$ cat config.mk
export PLATFORM = ihp-sg13g2
export DESIGN_NAME = deser_8bit
export DESIGN_NICKNAME = d
export VERILOG_FILES = /design/src/rtl/deser_8bit_pkg.sv /design/src/rtl/dff_en.sv /design/src/rtl/deser_8bit.sv
export SDC_FILE = /design/constraint.sdc
export NUM_CORES = 1
export LEC_CHECK = 0
export ABC_AREA = 1
export BUFFER_PORTS_ARGS = -buffer_cell sg13g2_buf_2
export CAP_MARGIN = 10
export CORE_MARGIN = 20
export CORE_UTILIZATION = 31
export CTS_CLUSTER_SIZE = 4
export DETAILED_ROUTE_END_ITERATION = 16
export GPL_ROUTABILITY_DRIVEN = 0
export GPL_TIMING_DRIVEN = 0
export PLACE_DENSITY = 0.5
export SETUP_SLACK_MARGIN = 0.02
export SYNTH_ARGS = -nofsm -noshare
export SYNTH_HDL_FRONTEND = slang
export SYNTH_HIERARCHICAL = 1
export SYNTH_SLANG_ARGS = --single-unit
$ cat constraint.sdc
create_clock -name clk -period 1.35 [get_ports clk]
set_clock_uncertainty 0.1 [all_clocks]
set_input_delay 0.27 -clock clk [delete_from_list [all_inputs] [get_ports clk]]
set_output_delay 0.27 -clock clk [all_outputs]
set_load 0.005 [all_outputs]
$ cat src/rtl/deser_8bit_pkg.sv
// deser_8bit_pkg: shared word-width constant for the deserializer slice.
package deser_8bit_pkg;
  localparam int unsigned WORD_W = 8;
endpackage

$ cat src/rtl/dff_en.sv
// dff_en: D flip-flop with synchronous enable (2:1 mux feedback) and synchronous active-high reset.
module dff_en #(
  parameter int W = 1
) (
  input  logic         clk,
  input  logic         reset,
  input  logic         en,
  input  logic [W-1:0] d,
  output logic [W-1:0] q
);
  logic [W-1:0] q_q;
  logic [W-1:0] q_d;
  assign q_d = en ? d : q_q;
  always_ff @(posedge clk)
    q_q <= reset ? '0 : q_d;
  assign q = q_q;
endmodule

$ cat src/rtl/deser_8bit.sv
// deser_8bit: serial-to-parallel front stage; collects one bit per valid clock and
// presents each completed word on dout with a one-cycle strobe, parking it while dout_hold is high.
module deser_8bit
  import deser_8bit_pkg::*;
#(
  parameter int WIDTH     = WORD_W,
  parameter bit LSB_FIRST = 1'b1
) (
  input  logic                     clk,
  input  logic                     reset,
  input  logic                     din,
  input  logic                     din_valid,
  input  logic                     sync,
  input  logic                     dout_hold,
  output logic [WIDTH-1:0]         dout,
  output logic                     dout_strobe,
  output logic [$clog2(WIDTH)-1:0] bit_cnt,
  output logic                     overrun
);
  localparam int CW = $clog2(WIDTH);
  logic [WIDTH-1:0] sr_q, sr_d, hold_q, dout_d;
  logic [CW-1:0]    cnt_q, cnt_d, inc, c;
  logic             pend_q, pend_d, complete, load;
  assign sr_d = LSB_FIRST ? {din, sr_q[WIDTH-1:1]} : {sr_q[WIDTH-2:0], din};
  // ripple half-adder chain: cnt + 1, wrapping naturally at WIDTH
  assign c[0] = 1'b1;
  for (genvar i = 0; i < CW; i++) begin : g_inc
    assign inc[i] = cnt_q[i] ^ c[i];
    if (i < CW - 1) begin : g_c
      assign c[i+1] = cnt_q[i] & c[i];
    end
  end
  assign cnt_d    = sync ? {{(CW-1){1'b0}}, 1'b1} : inc;
  assign complete = din_valid & ~sync & (&cnt_q);
  assign load     = ~dout_hold & (complete | pend_q);
  assign dout_d   = complete ? sr_d : hold_q;
  assign pend_d   = dout_hold & (complete | pend_q);
  dff_en #(.W(WIDTH)) u_sr   (.clk(clk), .reset(reset), .en(din_valid),            .d(sr_d),   .q(sr_q));
  dff_en #(.W(CW))    u_cnt  (.clk(clk), .reset(reset), .en(din_valid),            .d(cnt_d),  .q(cnt_q));
  dff_en #(.W(WIDTH)) u_hold (.clk(clk), .reset(reset), .en(complete & dout_hold), .d(sr_d),   .q(hold_q));
  dff_en #(.W(WIDTH)) u_dout (.clk(clk), .reset(reset), .en(load),                 .d(dout_d), .q(dout));
  dff_en #(.W(1))     u_pend (.clk(clk), .reset(reset), .en(1'b1),                 .d(pend_d), .q(pend_q));
  dff_en #(.W(1))     u_stb  (.clk(clk), .reset(reset), .en(1'b1),                 .d(load),   .q(dout_strobe));
  dff_en #(.W(1))     u_ovr  (.clk(clk), .reset(reset), .en(complete & pend_q),    .d(1'b1),   .q(overrun));
  assign bit_cnt = cnt_q;
endmodule

# Word level (Yosys, flattened, before mapping)
# Index checks and enable logic that the tools add are counted.
[classes]
mux = 2
bitwise_logic = 13
reduce_logical = 1
[ops]
columns = ["cell", "count"]
rows = [
  ["2-to-1 mux 8 bit", 1],
  ["bitwise AND 1 bit", 7],
  ["2-to-1 mux 3 bit", 1],
  ["NOT 1 bit", 3],
  ["AND reduction 3 bit", 1],
  ["bitwise XOR 1 bit", 2],
  ["OR 1 bit", 1],
]
[word_totals]
ff_bits = 30
output_inout_bits = 13

# Longest topological paths before layout
# Gate-level depths: netlist (run 1).
[depth]
word_depth = 5
depth_mapped = 10
mapped_depth_nobuf = 9

# Hierarchy
# Netlist (run 1), hierarchy kept.
[modules_own_cells]
columns = ["module", "n_inst", "cells_each", "area_per_inst_um2"]
rows = [
  ["dff_en (u_dout ...)", 3, 60, 878.2],
  ["dff_en (u_ovr ...)", 3, 10, 123.4],
  ["deser_8bit", 1, 42, 350.2],
  ["dff_en (u_cnt)", 1, 24, 319.3],
]

# Least setup slack after synthesis (run 1)
# No wires, ideal clock.
[synth_timing]
path_kind = "input-to-reg"
start = "input port din_valid"
end = "register u_dout.q_q[5], in the netlist u_dout/q[5]"
setup_ps = 119
arrival_ps = 1082
required_time_ps = 1131
path_slack_ps = 49
stages = 8
path_buffers = 2
cell_sequence = "nor2b_2 nand2_2 buf_4 a21oi_1 buf_16 inv_16 nand2_2 nor2b_2"
[synth_via]
elab_chain_len = 4
elab_cells_between_ends = 5
cone_classes = "mux: 1; bitwise: 4"
[synth_lines]
columns = ["item", "line_no", "text"]
rows = [
  ["from (decl)", "deser_8bit.sv:12", "input logic din_valid,"],
  ["bitwise AND 1 bit (2 in a row)", "deser_8bit.sv:34", "assign complete = din_valid & ~sync & (&cnt_q);"],
  ["OR 1 bit", "deser_8bit.sv:35", "assign load = ~dout_hold & (complete | pend_q);"],
  ["bitwise AND 1 bit", "deser_8bit.sv:35", ""],
  ["named net load", "deser_8bit.sv:23", "logic pend_q, pend_d, complete, load;"],
  ["to (signal assigned)", "dff_en.sv:15", "q_q <= reset ? '0 : q_d;"],
  ["to (decl)", "dff_en.sv:11", "logic [W-1:0] q_q;"],
]
# The timed path passes the listed nets, and every way through them passes these cells.
# A chain may end at the register's enable or synchronous reset.

# Final worst setup path (run 1)
[layout_timing]
start = "register u_cnt.q_q[1], in the netlist u_cnt/q[1]"
end = "register u_dout.q_q[1], in the netlist u_dout/q[1]"
[layout_via]
elab_chain_len = 4
elab_cells_between_ends = 5
cone_classes = "mux: 1; bitwise: 3; reduce/logical: 1"
[layout_lines]
columns = ["item", "line_no"]
rows = [
  ["from (decl)", "dff_en.sv:11"],
  ["from (signal assigned)", "dff_en.sv:15"],
  ["AND reduction 3 bit", "deser_8bit.sv:34"],
  ["bitwise AND 1 bit", "deser_8bit.sv:34"],
  ["OR 1 bit", "deser_8bit.sv:35"],
  ["bitwise AND 1 bit", "deser_8bit.sv:35"],
  ["named net load", "deser_8bit.sv:23"],
]
# The timed path passes the listed nets, and every way through them passes these cells.

==> impl_metrics.tcl, run 1 <==
set metrics [dict create \
    cts_tree "built" \
    switching_share_pct 17.40 \
    route.vias.total 1448 \
    wl_metal4_um 21 \
    clock_latency_ns 0.22 \
    power_mw 1.873 \
    reg2regPathDepth 11 \
    crit_path_cell_trace "nand2_2 -> nor2b_2 -> buf_8 -> nand2_2 -> buf_4 -> buf_4 -> a21oi_2 -> buf_8 -> inv_16 -> nand2_2 -> nor2b_2" \
    whs_endpoint "u_sr/q[7]" \
    drive_above_1_share_pct 34.71 \
    clock-root-buffer "buf_4" \
    num-nets-final 345 \
    setup_viol 0 \
    dp_cells 318 \
    route.detailed.vias_per_inst 4.259 \
    floorplan.die_area_um2 21730 \
    detail_route.wl_per_cell_um 14.89 \
    yosys_warns 10 \
    floorplan.core_area_um2 10920 \
    floorplan.io_pins 19 \
    max_stage_delay_ns 0.20 \
    rr_startpoint "u_cnt/q[1]" \
    grt_usage_pct 3.538 \
    netlist_instances 269 \
    final_antenna_net_count 0 \
    power_switching_mw 0.3259 \
    numClockSinks 29 \
    cp.arrival_ns 1.24 \
    wl_mm 5.061 \
    worstPathBufferInverterCount 5 \
    tap-cell-count 0 \
    holdPathStages 5 \
    postLayoutCoreUtil_pct 38.37 \
    holdCritPathClass "input pin to flip-flop" \
    finalInstanceArea_um2 4191 \
    start_util_pct 32.74 \
    vias_in_the_first_global_route 1522 \
    crit_path_end_kind "flip-flop" \
    finalHoldViolations 0 \
    fp.dieW_um 147.4 \
    rows 27 \
    postCtsHoldBufs 0 \
    maxSlewViolCount 0 \
    maxUsedRoutingLayer "Metal4" \
    power_density_nw_per_um2 446.9 \
    synthesis.area_um2 3576 \
    detailroute.wirelength.metal3_mm 2.160 \
    post_layout_instance_count_excluding_filler_cells 340 \
    area_growth_syn_to_layout_pct 17.20 \
    die_h_um 147.4 \
    cts_buffers 9 \
    critPathLaunch "u_cnt/q[1]" \
    timing.max_cap.violations 0 \
    critPathTopFamily "buffers and inverters" \
    fanout_violations 0 \
    cell_internal_pwr_mw 1.547 \
    number_of_inserted_diodes 0 \
    critPathMaxFanout 8 \
    first_pass_detailed_route_iteration_total 4 \
    static-leakage-power_nw 434.9 \
    worst_slew_pin_slew_ns 0.1108 \
    final.period_utilization_pct 92.17 \
    first_iter_violations 34 \
    clkPwrFrac_pct 25.0 \
    cp_data_required_time_ns 1.35 \
    antenna_found_initial 0 \
    critical_path.slowest_cell "dfrbpq_2" \
    avgSynthCellArea_um2 13.29 \
    maximum_number_of_pins_on_one_net_before_global_route_repair 9 \
    worst_slew_margin_rel_pct 95.58 \
    seq_power_share_pct 64.9 \
    timing.hold.worst.start "din" \
    path_common_cell "nand2_2" \
    overflow 0 \
    crit_path_start_kind "flip-flop" \
    timing_worst_setup_path_type "flip-flop to flip-flop" \
    number_of_i_o_port_buffers 18 \
    reg2reg_to "u_dout/q[1]" \
    cts-htree-levels 3 \
    share_comb_of_total_power_pct 10.1 \
    vdd_ir_drop_max_uv 6179 \
    run_status "completed" \
    worst-r2r-setup-slack_ns 0.11 \
    max_freq_mhz 803.7 \
    clkSlewWorstSetupHoldPaths_ns 0.04 \
    drc 0 \
    placed_cell_area_um2 3964 \
    grt_setup_unrepaired "no" \
    route.layer.metal2.wl_mm 2.879 \
    min_period_ns 1.244 \
    cts_buffer_depth 2 \
    grt_pass1_wl_mm 8.445 \
    dp.final_hpwl_mm 3.844 \
]
[power by group through the flow]
stage                     Sequential, mW  Clock (mW)  Combinational, mW
after floorplan                     1.23           0              0.142
after global placement              1.23           0              0.181
after detailed placement            1.23           0              0.184
after CTS                           1.22       0.495              0.191
after global routing                1.22       0.530              0.214
final                               1.22       0.469              0.189
[placed cells by master, fill, tap and decap left out, drive strengths merged]
master / instances
nand2: 106
inv: 78
o21ai: 1
nor2: 2
nor2b: 32
buf: 46
nor3: 1
dfrbpq: 29
nand3: 8
a21oi: 3
tiehi: 34
[worst max path at each step]
stage,end,cells past startpoint
floorplan,u_dout/q[5],8
global placement,u_dout/q[6],9
detailed placement,u_dout/q[5],12
CTS,u_hold/q[6],12
global route,u_dout/q[4],11
finish,u_dout/q[1],11
[state kept, by name (all words and copies together), names as in the netlist]
| name | flops |
|---|---|
| u_sr/q | 7 |
| u_dout/q | 8 |
| u_ovr/q | 1 |
| u_pend/q | 1 |
| u_stb/q | 1 |
| u_cnt/q | 3 |
| u_hold/q | 8 |
[worst register-to-register path, stage delays in order (launching register included)]
cell      delay, ns
dfrbpq_2       0.20
nand2_2        0.06
nor2b_2        0.07
buf_8          0.09
nand2_2        0.06
buf_4          0.09
buf_4          0.09
a21oi_2        0.10
buf_8          0.12
inv_16         0.04
nand2_2        0.03
nor2b_2        0.09
[layer usage]
| metal | track usage [%] | vias up |
|---|---|---|
| Metal1 | - | 874 |
| Metal2 | 8.859 | 566 |
| Metal3 | 5.675 | 8 |
| Metal4 | 0 | 0 |
| Metal5 | 0 | - |
[stage by stage]
stage	TNS, ns	setup WS (ns)	hold slack (ns)
2_1_floorplan	0	0.04907	0.2358
3_3_place_gp	-3.614	-0.2556	0.2487
3_5_place_dp	-12.89	-0.7900	0.2488
4_1_cts	0	0.02116	0.1854
5_1_grt	0	0.03062	0.1933
6_report	0	0.1057	0.1958
[final cells by class]
cell class / instances / area (um2)
timing repair buffer: 35 / 355.6
fill: 757 / 6733
multi-input combinational: 153 / 1437
clock buffer: 9 / 130.6
sequential: 29 / 1426
inverter: 75 / 518.9
clock inverter: 3 / 16.33
buffer: 2 / 59.88
tie: 34 / 246.8
[repair_timing]
| item | CTS | global route |
|---|---|---|
| pin swaps | 2 | 2 |
| hold endpoints to repair | 0 | 0 |
| gates resized for setup | 19 | 0 |
| setup buffers | 5 | 7 |
| setup endpoints to repair | 19 | 16 |
(Power assumes the default switching activity.)
==> run 2: changes to the inputs <==
--- a/config.mk
+++ b/config.mk
@@ -15,6 +15,7 @@
 export GPL_ROUTABILITY_DRIVEN = 0
 export GPL_TIMING_DRIVEN = 0
 export PLACE_DENSITY = 0.5
+export RECOVER_POWER = 25
 export SETUP_SLACK_MARGIN = 0.02
 export SYNTH_ARGS = -nofsm -noshare
 export SYNTH_HDL_FRONTEND = slang
==> run 2 against run 1 <==
Utilization decreased by 0.083 points. Sequential power about the same. Sequential share of layout area about the same. Sequential cell count unchanged. Clock power about the same. Via count decreased by 0.21%. Critical path depth unchanged. First-iteration DRC count unchanged. Non-clock buffer count unchanged. Critical path type unchanged.
==> impl_metrics.tcl, run 2 (synthesis gave the netlist of run 1 again) <==
set metrics [dict create \
    run_status "completed" \
    worst_slew_pin_slew_ns 0.1126 \
    maxUsedRoutingLayer "Metal4" \
    power_switching_mw 0.3252 \
    holdCritPathClass "input pin to flip-flop" \
    detail_route.wl_per_cell_um 14.86 \
    dp.final_hpwl_mm 3.844 \
    critPathMaxFanout 8 \
    max_freq_mhz 803.5 \
    first_pass_detailed_route_iteration_total 4 \
    numClockSinks 29 \
    dp_cells 318 \
    power_mw 1.871 \
    share_comb_of_total_power_pct 10.0 \
    placed_cell_area_um2 3964 \
    worst_slew_margin_rel_pct 95.51 \
    route.detailed.vias_per_inst 4.250 \
    cp_data_required_time_ns 1.35 \
    postCtsHoldBufs 0 \
    final.period_utilization_pct 92.19 \
    floorplan.io_pins 19 \
    setup_viol 0 \
    finalInstanceArea_um2 4182 \
    final.hold.worst_slack_ns 0.1957 \
    drive_above_1_share_pct 33.53 \
    number_of_i_o_port_buffers 18 \
    timing_worst_setup_path_type "flip-flop to flip-flop" \
    rows 27 \
    grt_usage_pct 3.538 \
    layout.cells.most_common "nand2_1" \
    start_util_pct 32.74 \
    crit_path_end_kind "flip-flop" \
    cts_buffers 9 \
    wl_mm 5.054 \
    die_h_um 147.4 \
    maxSlewViolCount 0 \
    final_antenna_net_count 0 \
    min_period_ns 1.245 \
    clock-root-buffer "buf_4" \
    tap-cell-count 0 \
    vdd_ir_drop_max_uv 6174 \
    final_cell_mix "nand2_1 (73), inv_1 (64), tiehi (34), nand2_2 (33), nor2b_2 (31)" \
    drc 0 \
    crit_path_start_kind "flip-flop" \
    fp.dieW_um 147.4 \
    power_density_nw_per_um2 447.3 \
    wl_metal4_um 25 \
    num-nets-final 345 \
    overflow 0 \
    first_iter_violations 34 \
    timing.max_cap.violations 0 \
    number_of_inserted_diodes 0 \
    cell_internal_pwr_mw 1.545 \
    detailroute.wirelength.metal3_mm 2.141 \
    clkSlewWorstSetupHoldPaths_ns 0.04 \
    antenna_found_initial 0 \
    cts_buffer_depth 2 \
    post_layout_instance_count_excluding_filler_cells 340 \
    maximum_number_of_pins_on_one_net_before_global_route_repair 9 \
    route.layer.metal2.wl_mm 2.888 \
    seq_power_share_pct 64.9 \
    route.vias.total 1445 \
    cp.arrival_ns 1.25 \
    static-leakage-power_nw 435.4 \
    grt_setup_unrepaired "no" \
    cts-htree-levels 3 \
    clkPwrFrac_pct 25.0 \
    vias_in_the_first_global_route 1522 \
    switching_share_pct 17.38 \
    finalHoldViolations 0 \
    floorplan.die_area_um2 21730 \
    fanout_violations 0 \
    cts_tree "built" \
    clock_latency_ns 0.22 \
    grt_pass1_wl_mm 8.445 \
    floorplan.core_area_um2 10920 \
    area_growth_syn_to_layout_pct 16.95 \
]
run 2: cell count changes in the layout (fill, tap and decap cells not counted):
cell	before	now
nand2_2	34	33
buf_2	17	15
dfrbpq_1	26	27
nand2_1	72	73
buf_1	12	14
dfrbpq_2	3	2
run 2: path summary, 6_finish.rpt:
path                    start          end  slack, ns  cells after the start
setup / recovery   u_cnt/q[1]  u_dout/q[5]       0.11                     11
hold / removal            din    u_sr/q[7]       0.20                      5
setup reg to reg   u_cnt/q[1]  u_dout/q[5]       0.11                     11
hold reg to reg   u_dout/q[5]  u_dout/q[5]       0.26                      3
run 2: power by group through the flow:
stage	combinational, mW	sequential, mW	clock [mW]
2_1_floorplan	0.142	1.23	0
3_3_place_gp	0.181	1.23	0
3_5_place_dp	0.184	1.23	0
4_1_cts	0.191	1.22	0.495
5_1_grt	0.213	1.22	0.530
6_report	0.188	1.21	0.468
run 2: layer usage:
layer	up-vias	track usage [%]
Metal5	-	0
Metal4	0	0
Metal3	8	5.675
Metal2	563	8.859
Metal1	874	-
run 2: layout make-up:
type,instances,area [um2]
buffer,2,59.88
clock buffer,9,130.6
clock inverter,3,16.33
fill,758,6742
inverter,75,518.9
multi-input combinational,153,1433
sequential,29,1424
tie,34,246.8
timing repair buffer,35,352.0
run 2: stage by stage:
stage	util (%)	TNS, ns	setup WS (ns)
6_report	38.28	0	0.1054
5_1_grt	38.28	0	0.02807
4_1_cts	38.32	0	0.02116
3_5_place_dp	36.29	-12.89	-0.7900
3_3_place_gp	35.96	-3.614	-0.2556
2_1_floorplan	-	0	0.04907
run 2: what timing repair did:
item | 4_1_cts | 5_1_grt
gates cloned | 0 | 0
setup buffers | 5 | 7
pin swaps | 2 | 2
gates resized for setup | 19 | 0
endpoints found under the setup margin | 19 | 16
run 2: critical path, stage by stage, from the launching register on:
cell and delay, ns:
dfrbpq_2 0.20, nand2_2 0.06, nor2b_2 0.07, buf_8 0.09, nand2_2 0.06, buf_4 0.09
buf_4 0.09, a21oi_2 0.10, buf_8 0.12, inv_16 0.03, nand2_2 0.03, nor2b_2 0.08
==> run 3: changes to the inputs <==
--- a/config.mk
+++ b/config.mk
@@ -14,7 +14,6 @@
 export DETAILED_ROUTE_END_ITERATION = 16
 export GPL_ROUTABILITY_DRIVEN = 0
 export GPL_TIMING_DRIVEN = 0
-export PLACE_DENSITY = 0.5
 export RECOVER_POWER = 25
 export SETUP_SLACK_MARGIN = 0.02
 export SYNTH_ARGS = -nofsm -noshare
==> constraint.sdc (replaced) <==
create_clock -name clk -period 1.4 [get_ports clk]
set_clock_uncertainty 0.1 [all_clocks]
set_input_delay 0.28 -clock clk [delete_from_list [all_inputs] [get_ports clk]]
set_output_delay 0.28 -clock clk [all_outputs]
set_load 0.005 [all_outputs]
==> run 3 against run 2 <==
Clock power is 4% lower. Global-route usage hardly changed. Wire length is 3.1% higher. Cell area is 2.2% higher. Maximum frequency is 5.1% lower. Via count is 3.5% higher. Worst hold slack better by 0.0040 ns. Sequential cell count stayed put. Final cell count is 0.88% higher. Power is 3.4% lower. Largest power group unchanged.
==> impl_metrics.tcl, run 3 (synthesis gave the netlist of run 1 again) <==
set metrics [dict create \
    route.detailed.vias_per_inst 4.362 \
    number_of_i_o_port_buffers 18 \
    finalHoldViolations 0 \
    holdPathStages 5 \
    timing.max_cap.violations 0 \
    antenna_found_initial 0 \
    numClockSinks 29 \
    holdCritPathClass "input pin to flip-flop" \
    vias_in_the_first_global_route 1502 \
    floorplan.die_area_um2 21730 \
    power_density_nw_per_um2 422.9 \
    fanout_violations 0 \
    clock-root-buffer "buf_4" \
    cts_tree "built" \
    rows 27 \
    maxSlewViolCount 0 \
    power_mw 1.808 \
    filler_cell_count 742 \
    final.period_utilization_pct 93.69 \
    floorplan.core_area_um2 10920 \
    critPathMaxFanout 8 \
    first_iter_violations 47 \
    clkSlewWorstSetupHoldPaths_ns 0.04 \
    grt_usage_pct 3.557 \
    drc 0 \
    setup_viol 0 \
    grt_pass1_wl_mm 8.532 \
    number_of_inserted_diodes 0 \
    worst_slew_pin_slew_ns 0.1997 \
    start_util_pct 32.74 \
    final_antenna_net_count 0 \
    tap-cell-count 0 \
    run_status "completed" \
    fp.dieW_um 147.4 \
    whs_endpoint "u_sr/q[7]" \
    maximum_number_of_pins_on_one_net_before_global_route_repair 9 \
    crit_path_start_kind "flip-flop" \
    postLayoutCoreUtil_pct 39.13 \
    reg2regPathDepth 11 \
    dp_cells 318 \
    rr_startpoint "u_cnt/q[1]" \
    num-nets-final 348 \
    final.setup.tns_ns 0 \
    floorplan.io_pins 19 \
    layout.cells.most_common "nand2_1" \
    cts_buffers 9 \
    clock_latency_ns 0.22 \
    cts_buffer_depth 2 \
    worst-r2r-setup-slack_ns 0.09 \
    detail_route.wl_per_cell_um 15.19 \
    area_growth_syn_to_layout_pct 19.53 \
    timing_worst_setup_path_type "flip-flop to flip-flop" \
    wl_mm 5.209 \
    min_period_ns 1.312 \
    grt_setup_unrepaired "no" \
    final_cell_mix "nand2_1 (72), inv_1 (65), nand2_2 (34), tiehi (34), nor2b_2 (31)" \
    vdd_ir_drop_max_uv 6022 \
    cts-htree-levels 3 \
    crit_path_end_kind "flip-flop" \
    first_pass_detailed_route_iteration_total 4 \
    cp_data_required_time_ns 1.40 \
    drive_above_1_share_pct 33.53 \
    cp.arrival_ns 1.32 \
    die_h_um 147.4 \
    post_layout_instance_count_excluding_filler_cells 343 \
    reg2reg_to "u_dout/q[5]" \
    static-leakage-power_nw 432.3 \
    worst_slew_margin_rel_pct 92.04 \
    timing.hold.worst.start "din" \
    overflow 0 \
    max_freq_mhz 762.4 \
    dp.final_hpwl_mm 3.890 \
    final.hold.worst_slack_ns 0.1997 \
    route.vias.total 1496 \
]
run 3: cell types whose count changed in the layout (fill, tap and decap cells not counted):
cell      previous run  this run
inv_1               64        65
nand2_2             33        34
dfrbpq_2             2         3
buf_4               13        12
buf_16               1         3
dfrbpq_1            27        26
buf_2               15        14
buf_1               14        17
nand2_1             73        72
inv_2               10         9
run 3: area by class of cell:
| type | count | area (um2) | share of cell area (%) |
|---|---|---|---|
| timing repair buffer | 37 | 395.5 | 9.253 |
| tie | 34 | 246.8 | 5.772 |
| buffer | 3 | 105.2 | 2.462 |
| clock buffer | 9 | 130.6 | 3.056 |
| sequential | 29 | 1426 | 33.36 |
| inverter | 75 | 517.1 | 12.10 |
| multi-input combinational | 153 | 1437 | 33.62 |
| clock inverter | 3 | 16.33 | 0.3820 |
run 3: worst max-delay path by stage:
stage	cells past startpoint	slack [ns]	startpoint	to
after floorplan	8	0.09	din_valid	u_dout/q[5]
after global placement	9	-0.21	din_valid	u_dout/q[6]
after detailed placement	12	-0.77	din_valid	u_dout/q[5]
after CTS	11	0.02	u_cnt/q[1]	u_dout/q[4]
after global routing	11	0.004	u_cnt/q[1]	u_dout/q[4]
final	11	0.09	u_cnt/q[1]	u_dout/q[5]
run 3: worst max-delay path: stages, from the launching register on:
cell,delay [ns]
dfrbpq_2,0.21
nand2_2,0.06
nor2b_2,0.07
buf_8,0.09
nand2_2,0.05
buf_4,0.09
buf_8,0.08
a21oi_2,0.14
buf_8,0.14
inv_16,0.04
nand2_2,0.03
nor2b_2,0.09
run 3: metal layers:
layer,share of wire (%),vias to the layer above,track usage (%),wire (um)
Metal5,0.27,-,0,14
Metal4,2.8,2,0,146
Metal3,35,28,4.540,1846
Metal2,61,584,10.44,3202
Metal1,-,882,-,-
run 3: metrics by stage:
stage / area [um2] / setup WS (ns)
after CTS: 4157 / 0.02290
after global placement: 3928 / -0.2083
after floorplan: 3765 / 0.08907
final: 4275 / 0.08835
after detailed placement: 3964 / -0.7650
after global routing: 4275 / 0.004476
run 3: repair_timing:
item,CTS,global route
setup endpoints to repair,19,16
setup buffers,2,12
hold endpoints to repair,0,0
gates resized for setup,17,4
gates cloned,0,0
pin swaps,1,1
hold buffers,0,0
run 3: power breakdown:
| part | switching (mW) | internal [mW] |
|---|---|---|
| clock network | 0.208 | 0.241 |
| registers | 0.0143 | 1.16 |
| logic | 0.0929 | 0.0922 |
| total | 0.315 | 1.49 |
